## src/rtl/pll_pkg.sv

```systemverilog
// -----------------------------------------------------------------------------
// pll_pkg
//   Shared definitions for the PLL observability blocks.
//   meter_state_t : state of the period meter
//     ARM     - waiting for the first toggle (first interval is partial)
//     MEASURE - producing measurements, not yet stable
//     LOCKED  - the last LOCK_COUNT measurements were identical
// -----------------------------------------------------------------------------
package pll_pkg;

    typedef enum logic [1:0] {
        ARM     = 2'd0,
        MEASURE = 2'd1,
        LOCKED  = 2'd2
    } meter_state_t;

endpackage

```

## src/rtl/sync_toggle_detect.sv

```systemverilog
// -----------------------------------------------------------------------------
// sync_toggle_detect
//   Brings an asynchronous level into the i_clk domain through a SYNC_STAGES
//   flop chain, keeps one more delayed copy, and flags any change (rising or
//   falling) between the two as a single-cycle toggle.
//
//   Ports
//     i_clk    : sampling clock
//     i_rst_n  : asynchronous active-low reset, all flops clear to 0
//     i_async  : asynchronous input level
//     o_toggle : high for one cycle per synchronised edge of i_async
// -----------------------------------------------------------------------------
module sync_toggle_detect #(
    parameter int unsigned SYNC_STAGES = 2
) (
    input  logic i_clk,
    input  logic i_rst_n,
    input  logic i_async,
    output logic o_toggle
);

    logic [SYNC_STAGES-1:0] r_sync;
    logic                   r_last;

    always_ff @(posedge i_clk or negedge i_rst_n) begin
        if (!i_rst_n) begin
            r_sync <= '0;
            r_last <= 1'b0;
        end else begin
            r_sync <= {r_sync[SYNC_STAGES-2:0], i_async};
            r_last <= r_sync[SYNC_STAGES-1];
        end
    end

    assign o_toggle = r_sync[SYNC_STAGES-1] ^ r_last;

endmodule

```

## src/rtl/freq_divider_period_meter.sv

```systemverilog
// -----------------------------------------------------------------------------
// freq_divider_period_meter
//   Measures the half-period of a divided clock in cycles of the fast clock
//   and reports it in the even divider's halfdivisor encoding (interval - 1).
//   Asserts locked once LOCK_COUNT consecutive measurements agree.
//
//   Ports
//     in             : fast clock, all state updates on posedge
//     reset          : asynchronous active-low reset
//     div_in         : divided waveform, asynchronous to in
//     measured       : last valid half-period measurement
//     measured_valid : one-cycle pulse when measured updates
//     locked         : high while in the LOCKED state
//     overflow       : one-cycle pulse when an interval exceeds 2^N cycles
// -----------------------------------------------------------------------------
module freq_divider_period_meter
    import pll_pkg::*;
#(
    parameter int unsigned NUM_DIVISOR_BITS = 4,
    parameter int unsigned LOCK_COUNT       = 4,
    parameter int unsigned SYNC_STAGES      = 2
) (
    input  logic                        in,
    input  logic                        reset,
    input  logic                        div_in,
    output logic [NUM_DIVISOR_BITS-1:0] measured,
    output logic                        measured_valid,
    output logic                        locked,
    output logic                        overflow
);

    localparam int unsigned MW = $clog2(LOCK_COUNT);
    localparam logic [MW-1:0] MATCH_MAX = MW'(LOCK_COUNT - 1);

    logic                        w_toggle;
    logic [NUM_DIVISOR_BITS-1:0] r_cnt;
    logic                        r_sat;
    meter_state_t                r_state;
    logic [NUM_DIVISOR_BITS-1:0] r_measured;
    logic                        r_valid;
    logic                        r_overflow;
    logic [MW-1:0]               r_match;
    logic [MW-1:0]               w_match_inc;

    sync_toggle_detect #(
        .SYNC_STAGES (SYNC_STAGES)
    ) u_sync (
        .i_clk    (in),
        .i_rst_n  (reset),
        .i_async  (div_in),
        .o_toggle (w_toggle)
    );

    // Interval counter. Reading all-ones on a non-toggle cycle means the
    // interval is already longer than 2^N, so sat latches and the counter
    // parks at all-ones until the next toggle.
    always_ff @(posedge in or negedge reset) begin
        if (!reset) begin
            r_cnt <= '0;
            r_sat <= 1'b0;
        end else if (w_toggle) begin
            r_cnt <= '0;
            r_sat <= 1'b0;
        end else if (!r_sat) begin
            if (r_cnt == '1) begin
                r_sat <= 1'b1;
            end else begin
                r_cnt <= r_cnt + 1'b1;
            end
        end
    end

    assign w_match_inc = (r_match == MATCH_MAX) ? MATCH_MAX : r_match + 1'b1;

    // Measurement FSM with registered outputs. The first toggle after reset
    // only arms the meter since the interval before it is partial.
    always_ff @(posedge in or negedge reset) begin
        if (!reset) begin
            r_state    <= ARM;
            r_measured <= '0;
            r_valid    <= 1'b0;
            r_overflow <= 1'b0;
            r_match    <= '0;
        end else begin
            r_valid    <= 1'b0;
            r_overflow <= 1'b0;
            if (w_toggle) begin
                case (r_state)
                    ARM: begin
                        r_state <= MEASURE;
                    end
                    default: begin
                        if (r_sat) begin
                            r_overflow <= 1'b1;
                            r_match    <= '0;
                            r_state    <= MEASURE;
                        end else begin
                            r_measured <= r_cnt;
                            r_valid    <= 1'b1;
                            // Compared against the previous measured value,
                            // which is the reset value 0 right after ARM.
                            if (r_cnt == r_measured) begin
                                r_match <= w_match_inc;
                                r_state <= (w_match_inc == MATCH_MAX) ? LOCKED : MEASURE;
                            end else begin
                                r_match <= '0;
                                r_state <= MEASURE;
                            end
                        end
                    end
                endcase
            end
        end
    end

    assign measured       = r_measured;
    assign measured_valid = r_valid;
    assign overflow       = r_overflow;
    assign locked         = (r_state == LOCKED);

endmodule

```

## config.mk

```make
export PLATFORM = ihp-sg13g2
export DESIGN_NAME = freq_divider_period_meter
export DESIGN_NICKNAME = d
export VERILOG_FILES = /design/src/rtl/pll_pkg.sv /design/src/rtl/sync_toggle_detect.sv /design/src/rtl/freq_divider_period_meter.sv
export SDC_FILE = /design/constraint.sdc
export NUM_CORES = 1
export LEC_CHECK = 0
export BUFFER_PORTS_ARGS = -buffer_cell sg13g2_buf_2
export CORE_AREA = 18 18 81 84
export DETAILED_ROUTE_END_ITERATION = 6
export DIE_AREA = 0 0 99 102
export PLACE_DENSITY = 0.53
export SLEW_MARGIN = 20
export SYNTH_ARGS = -nofsm -noshare
export SYNTH_HDL_FRONTEND = slang
export SYNTH_SLANG_ARGS = --single-unit
```

## constraint.sdc

```tcl
create_clock -name in -period 2.8 [get_ports in]
set_clock_uncertainty 0.05 [all_clocks]
set_input_delay 0.84 -clock in [delete_from_list [all_inputs] [get_ports in]]
set_output_delay 0.84 -clock in [all_outputs]
set_load 0.03 [all_outputs]
```

==> results of run 1 <==
## kinds of logic after synthesis
kind of cell	after synthesis	synth area share
flops	18	0.638
mux	4	0.0525
simple gates	20	0.131
xor+xnor	3	0.0315
compound gates	17	0.115
buf+inv	8	0.0315
## where the power goes
part	switching [mW]	internal, mW
logic	0.0584	0.0391
registers	0.0212	0.398
clock network	0.0553	0.0376
total	0.135	0.475
## registers in the layout (all words and copies together), names as in the netlist
signal / flops
measured: 4
r_cnt: 4
r_match: 2
r_state: 2
u_sync.r_sync: 2
measured_valid: 1
overflow: 1
r_sat: 1
u_sync.r_last: 1
## critical path, delay by kind of cell, from the launching register on
family / cells / cell delay, ns
buffers and inverters: 2 / 0.17
flip-flops: 1 / 0.19
AND/OR/NAND/NOR: 1 / 0.05
## cell usage after synthesis, drive strengths merged (2+ instances only)
cell,count,share of area
nand3,3,0.020
o21ai,5,0.033
nor2,4,0.024
mux2,4,0.052
nor2b,4,0.026
a22oi,3,0.024
dfrbpq,18,0.64
xor2,2,0.021
inv,8,0.031
nand2,3,0.016
a21oi,9,0.059
nor3,2,0.013
## cell usage in the layout, fill, tap and decap left out, drive strengths merged, types with 3 or more instances in the layout
master	instances
dfrbpq	18
o21ai	5
buf	16
inv	10
nor2	4
a22oi	3
mux2	4
nand2	3
nor2b	4
a21oi	9
nand3	3
## layer usage
layer | wire, um | part of all wire | global-route usage | vias to the layer above
Metal1 | - | - | - | 291
Metal2 | 1060 | 0.53 | 0.0799 | 225
Metal3 | 861 | 0.43 | 0.0472 | 11
Metal4 | 72 | 0.036 | 0 | 0
Metal5 | 0 | 0 | 0 | -
## through the flow
| stage | area (um^2) | worst slack [ns] | std cells |
|---|---|---|---|
| after floorplan | 1380 | 1.49 | 70 |
| after global placement | 1480 | 1.44 | 81 |
| after detailed placement | 1480 | 1.44 | 81 |
| after CTS | 1530 | 1.29 | 88 |
| after global routing | 1530 | 1.24 | 88 |
| final | 1530 | 1.31 | 88 |
## area by class of cell
type / count / share of cell area
Clock buffer: 5 / 0.0296
Inverter: 8 / 0.0284
Multi-Input combinational cell: 44 / 0.298
Sequential cell: 18 / 0.574
Clock inverter: 2 / 0.00709
Timing Repair Buffer: 11 / 0.0626
## final timing paths
check                                             end  slack [ns]  cells after the start
max                                            locked        1.31                      3
min                        u_sync.r_sync[1]$_DFF_PN0_        0.15                      0
max reg2reg                   measured[1]$_DFFE_PN0P_        1.63                      4
min reg2reg                u_sync.r_sync[1]$_DFF_PN0_        0.15                      0
max in group asynchronous     measured[0]$_DFFE_PN0P_        1.64                      2
min in group asynchronous      r_state[1]$_DFFE_PN0P_        0.78                      1
==> flow_summary.yaml, run 1 <==
routing:
  drcViolationCount: 0
  post_drt_wl_per_cell_um: 22.6
  postRouteAntennaNets: 0
  drtIter0Drc: 44
  dr.pass1.iters: 4
  routed_via_density: 5.99
  num_vias: 527
  routed_wl_mm: 1.99
run_status:
  status: "finished, final reports clean"
grt:
  grt_pass1_wl_mm: 3.14
  grt_pass1_vias: 494
  grt_overflow: 0
  grt_max_degree: 9
  grt.total_usage: 0.0310
  antenna_found_initial: 0
final_layout:
  regArea_um2: 882
  syn_to_final_growth_pct: 11.0
  final_core_util: 0.383
  diodes: 0
  nFillCells: 267
  drive_above_1_share: 0.170
  multiInputGateArea_um2: 457
  nets: 91
setup_path:
  cp_slowest_cell: "dfrbpq_1"
  reg2reg_from: "u_sync.r_sync[1]$_DFF_PN0_"
  critical_path.max_stage_delay_ns: 0.19
  cp_max_fo: 3
  crit_type: "register to output pin"
  start_kind: "register"
  crit_start: "r_state[1]$_DFFE_PN0P_"
  cp.arrival_ns: 0.60
  end_kind: "output pin"
  cp.required_ns: 1.91
  cp_cell_sequence: "inv_1, nor2_1, buf_2"
floorplan:
  placementRows: 17
  die_x_um: 99
  start_util: 0.345
  coreArea_um2: 4010
  die-area_um2: 10100
  ioPinCount: 10
  tap_cells: 0
  die_h_um: 102
placed_design:
  io_buffers: 9
  place.gp.congestion: 0.456
  hpwl_mm: 1.55
pwr:
  power_uw: 610
  power_density_nw_per_um2: 397
  p_leak_nw: 159
  ir_worst_vdd_mv: 2.41
cts:
  clkSinkCount: 18
  cts_tree: "done"
  clk_latency_ns: 0.19
  cts_max_level: 2
  clock-root-buffer: "buf_2"
  cts_setup_buffers: 0
  post_cts_resized: 0
  cts-hold-fix-buffers: 0
  clockBufferDepth: 2
  clk_pin_slew_ns: 0.05
  cts_buffers: 5
logic_synthesis:
  avgSynthCellArea_um2: 19.8
  ys_seq_area_frac: 0.638
  syn_area_um2: 1380
  synth_fp_nets: 73
  yosysWarnings: 1
  synthCells: 70
  synth.distinct_cells: 18
  synth-seq-cells: 18
  synth_flop_cell: "dfrbpq_1"
timing:
  whs_ns: 0.152
  final-max-slew-violation-count: 0
  drv_fanout: 0
  relSlewSlack: 0.897
  setup-violations-final: 0
  tightest_slew_ns: 0.259
  finalHoldViolCount: 0
  grt_setup_unrepaired: "false"
  fin_tns_setup_ns: 0
  fin_crit_ns: 1.49
  max_freq_mhz: 671
  finalCritPeriodShare: 0.533
flow_run:
  maxCapViolations: 0
worst_hold_path:
  min_path_type: "register to register"
  worstHoldStart: "u_sync.r_sync[0]$_DFF_PN0_"
(Power assumes the default switching activity.)
==> run 2: changes to the inputs <==
- PLACE_DENSITY: 0.53 -> 0.56
- clock period: 2.8 -> 1.3 ns (I/O delays scaled with it)
==> run 2 against run 1 <==
- routed wire length is 4.0% higher
- global-route usage is 0.20 points higher
- combinational power is 110% higher
==> flow_summary.yaml, run 2 (synthesis results as in run 1) <==
timing:
  finalCritPeriodShare: 0.832
  setup-violations-final: 0
  finalHoldViolCount: 0
  final-max-slew-violation-count: 0
  fin_crit_ns: 1.08
  relSlewSlack: 0.893
  max_freq_mhz: 925
  fin_tns_setup_ns: 0
  grt_setup_unrepaired: "false"
  drv_fanout: 0
  tightest_slew_ns: 0.267
floorplan:
  placementRows: 17
  start_util: 0.345
  tap_cells: 0
  ioPinCount: 10
  die_x_um: 99
  die-area_um2: 10100
  die_h_um: 102
  coreArea_um2: 4010
routing:
  metal4_length_um: 30
  drtIter0Drc: 9
  routed_wl_mm: 2.07
  top_layer: "Metal4"
  metal2Wirelength_mm: 1.14
  drcViolationCount: 0
  num_vias: 549
  dr.pass1.iters: 2
  postRouteAntennaNets: 0
  routed_via_density: 6.17
  routed-wl-metal3_um: 894
  post_drt_wl_per_cell_um: 23.2
grt:
  antenna_found_initial: 0
  grt_pass1_vias: 557
  grt_overflow: 0
  grt_pass1_wl_mm: 3.42
  grt_max_degree: 9
  grt.total_usage: 0.0330
setup_path:
  cp_slowest_cell: "nor4_1"
  crit_type: "register to register"
  start_kind: "register"
  crit_buf_inv: 0
  cp.arrival_ns: 1.08
  end_kind: "register"
  critPathTopFamily: "simple AND/OR/NAND/NOR gates"
  cp_cell_sequence: "nor2b_1, nor4_1, nand4_1, a22oi_1"
  critical_path.max_stage_delay_ns: 0.26
  cp.required_ns: 1.30
  worst-path-stages: 4
  cp_max_fo: 7
  reg2reg_depth: 4
cts:
  clk_pin_slew_ns: 0.06
  clock-root-buffer: "buf_2"
  post_cts_resized: 0
  cts_max_level: 2
  clk_latency_ns: 0.19
  cts_buffers: 5
  cts_tree: "done"
  cts_setup_buffers: 0
  clkSinkCount: 18
  cts-hold-fix-buffers: 0
  clockBufferDepth: 2
final_layout:
  mostFrequentLayoutCells: "dfrbpq_1, buf_2, inv_1"
  nFillCells: 257
  nets: 92
  stdcell_area_um2: 1540
  syn_to_final_growth_pct: 11.5
  drive_above_1_share: 0.169
  diodes: 0
  layout_commonest_cell: "dfrbpq_1"
placed_design:
  place.gp.congestion: 0.471
  placed_area_um2: 1490
  io_buffers: 9
  hpwl_mm: 1.56
pwr:
  ir_worst_vdd_mv: 4.16
  power_density_nw_per_um2: 853
  p_leak_nw: 160
worst_hold_path:
  holdPathStages: 0
  min_path_type: "register to register"
flow_run:
  maxCapViolations: 0
run_status:
  status: "finished, final reports clean"
run 2: stage by stage:
stage / instances / utilization / hold WS, ns / setup WS (ns) / power [mW]
after floorplan: 70 / - / 0.134 / 0.317 / 1.06
after global placement: 82 / 0.371 / 0.138 / 0.280 / 1.13
after detailed placement: 82 / 0.371 / 0.142 / 0.268 / 1.13
after CTS: 89 / 0.385 / 0.157 / 0.237 / 1.32
after global routing: 89 / 0.385 / 0.167 / 0.124 / 1.37
final: 89 / 0.385 / 0.155 / 0.219 / 1.32
run 2: worst register-to-register path, stage delays in order (launching register included):
cell and delay, ns:
dfrbpq_1 0.24, nor2b_1 0.10, nor4_1 0.26, nand4_1 0.18, a22oi_1 0.12
run 2: worst paths after layout:
| path | startpoint | to | slack, ns |
|---|---|---|---|
| worst min-delay path | u_sync.r_sync[0]$_DFF_PN0_ | u_sync.r_sync[1]$_DFF_PN0_ | 0.15 |
| max in group asynchronous | reset | measured[0]$_DFFE_PN0P_ | 0.57 |
| worst max-delay path | r_cnt[2]$_DFFE_PN0P_ | r_state[1]$_DFFE_PN0P_ | 0.22 |
| worst min register to register | u_sync.r_sync[0]$_DFF_PN0_ | u_sync.r_sync[1]$_DFF_PN0_ | 0.15 |
| min in group asynchronous | reset | r_cnt[0]$_DFFE_PN0P_ | 0.33 |
| worst max register to register | r_cnt[2]$_DFFE_PN0P_ | r_state[1]$_DFFE_PN0P_ | 0.22 |
run 2: cell type report:
class	instances	area, um^2	area share
Clock buffer	5	45.4	0.0294
Inverter	8	43.5	0.0282
Multi-Input combinational cell	44	457	0.296
Clock inverter	2	10.9	0.00706
Timing Repair Buffer	12	103	0.0671
Sequential cell	18	882	0.572
run 2: routing by layer:
| layer | track usage | vias up |
|---|---|---|
| Metal1 | - | 293 |
| Metal2 | 0.0851 | 250 |
| Metal5 | 0 | - |
| Metal4 | 0 | 0 |
| Metal3 | 0.0502 | 6 |
run 2: power breakdown:
group | internal (mW) | switching (mW)
Sequential | 0.857 | 0.0519
Clock | 0.0810 | 0.119
Combinational | 0.0848 | 0.121
Total | 1.02 | 0.292
==> run 3: changes to the inputs <==
- PLACE_DENSITY: 0.56 -> 0.53
- clock period: 1.3 -> 1.06 ns (I/O delays scaled with it)
==> run 3 against run 2 <==
- flip-flop and latch count stayed put
- clock power increased by 24%
- global-route usage grew 0.11 points
- setup slack got worse by 0.15 ns
- total power rose by 24%
- first-iteration DRC count up 130%
- utilization is 1.6 points higher
- combinational power up 37%
- sequential share of layout area decreased by 2.3 points
- critical path type is now register to output pin
- critical endpoint is now locked
==> flow_summary.yaml, run 3 (synthesis results as in run 1) <==
setup_path:
  cp_slowest_cell: "dfrbpq_1"
  cp_max_fo: 3
  cp_cell_sequence: "inv_1, nor2_1, buf_2"
  cp.arrival_ns: 0.62
  start_kind: "register"
  crit_type: "register to output pin"
  critPathTopFamily: "flip-flops"
  reg2reg_setup_slack_ns: 0.09
  end_kind: "output pin"
  critical_path.max_stage_delay_ns: 0.20
  crit_buf_inv: 2
  cp.required_ns: 0.69
cts:
  cts_tree: "done"
  cts_setup_buffers: 0
  clock-root-buffer: "buf_2"
  cts_max_level: 2
  post_cts_resized: 0
  clkSinkCount: 18
  clockBufferDepth: 2
  clk_pin_slew_ns: 0.05
  cts-hold-fix-buffers: 0
  clk_latency_ns: 0.20
  cts_buffers: 5
routing:
  drtIter0Drc: 21
  routed_via_density: 5.83
  post_drt_wl_per_cell_um: 22.6
  postRouteAntennaNets: 0
  num_vias: 560
  routed_wl_mm: 2.17
  dr.pass1.iters: 3
  drcViolationCount: 0
final_layout:
  syn_to_final_growth_pct: 16.3
  layout_commonest_cell: "dfrbpq_1"
  final_core_util: 0.401
  nets: 99
  diodes: 0
  drive_above_1_share: 0.188
  layoutNonFillerInstCount: 96
  nFillCells: 260
  mostFrequentLayoutCells: "dfrbpq_1, buf_2, inv_1"
  stdcell_area_um2: 1610
timing:
  max_freq_mhz: 1010
  tightest_slew_ns: 0.193
  relSlewSlack: 0.923
  drv_fanout: 0
  setup-violations-final: 0
  fin_tns_setup_ns: 0
  fin_crit_ns: 0.990
  finalHoldViolCount: 0
  finalCritPeriodShare: 0.934
  final-max-slew-violation-count: 0
  grt_setup_unrepaired: "false"
run_status:
  status: "finished, final reports clean"
floorplan:
  placementRows: 17
  ioPinCount: 10
  start_util: 0.345
  die_h_um: 102
  die_x_um: 99
  coreArea_um2: 4010
  tap_cells: 0
  die-area_um2: 10100
pwr:
  power_density_nw_per_um2: 1020
  ir_worst_vdd_mv: 2.99
  p_leak_nw: 154
grt:
  grt_pass1_wl_mm: 3.49
  grt_overflow: 0
  grt_max_degree: 9
  grt_util_metal3: 0.0550
  grt-busiest-layer: "Metal2"
  antenna_found_initial: 0
  grtUsagemetal2: 0.0842
  grt_pass1_vias: 581
  metal4_usage: 0
  grt.total_usage: 0.0341
placed_design:
  dp.cells: 89
  hpwl_mm: 1.66
  placed_area_um2: 1540
  place.gp.congestion: 0.454
  io_buffers: 9
worst_hold_path:
  min_path_type: "register to register"
flow_run:
  maxCapViolations: 0
-- run 3: cell count changes in the layout (fill, tap and decap cells not counted) --
cell / change
buf_1: +5
buf_2: +2
nor4_1: -1
nor4_2: +1
-- run 3: metrics by stage --
step	power (mW)	hold WS (ns)	setup slack, ns
after global placement	1.39	0.137	0.112
after global routing	1.71	0.131	0.00217
after floorplan	1.29	0.134	0.0769
after detailed placement	1.40	0.137	0.0524
final	1.63	0.151	0.0702
after CTS	1.64	0.153	0.0268
-- run 3: worst reg2reg max path, stage delays in order (launching register included) --
cell      delay (ns)
dfrbpq_1        0.20
buf_1           0.13
inv_1           0.07
a22oi_1         0.14
nand4_1         0.15
a22oi_1         0.10
-- run 3: power by group --
| part | total (mW) | switching (mW) | internal, mW |
|---|---|---|---|
| Clock | 0.248 | 0.149 | 0.0992 |
| Sequential | 1.10 | 0.0491 | 1.05 |
| Combinational | 0.283 | 0.168 | 0.115 |
| Total | 1.63 | 0.366 | 1.27 |
-- run 3: layout make-up --
cell class / count / area (um^2) / share of cell area
inverter: 8 / 43.5 / 0.0271
timing repair buffer: 19 / 158 / 0.0982
clock buffer: 5 / 45.4 / 0.0282
multi-input combinational: 44 / 468 / 0.291
clock inverter: 2 / 10.9 / 0.00677
sequential: 18 / 882 / 0.549
-- run 3: per-layer routing --
layer	vias to the layer above	wire (um)	part of all wire
Metal2	250	1230	0.57
Metal3	2	941	0.43
Metal1	308	-	-
Metal4	0	1	0.00046
Metal5	-	0	0
-- run 3: path summary, 6_finish.rpt --
check / startpoint / end / cells after the start
setup / recovery: r_state[1]$_DFFE_PN0P_ / locked / 3
hold / removal: u_sync.r_sync[0]$_DFF_PN0_ / u_sync.r_sync[1]$_DFF_PN0_ / 0
setup reg to reg: r_cnt[2]$_DFFE_PN0P_ / r_state[1]$_DFFE_PN0P_ / 5
hold reg to reg: u_sync.r_sync[0]$_DFF_PN0_ / u_sync.r_sync[1]$_DFF_PN0_ / 0
max in group asynchronous: reset / measured[3]$_DFFE_PN0P_ / 2
min in group asynchronous: reset / u_sync.r_sync[0]$_DFF_PN0_ / 1
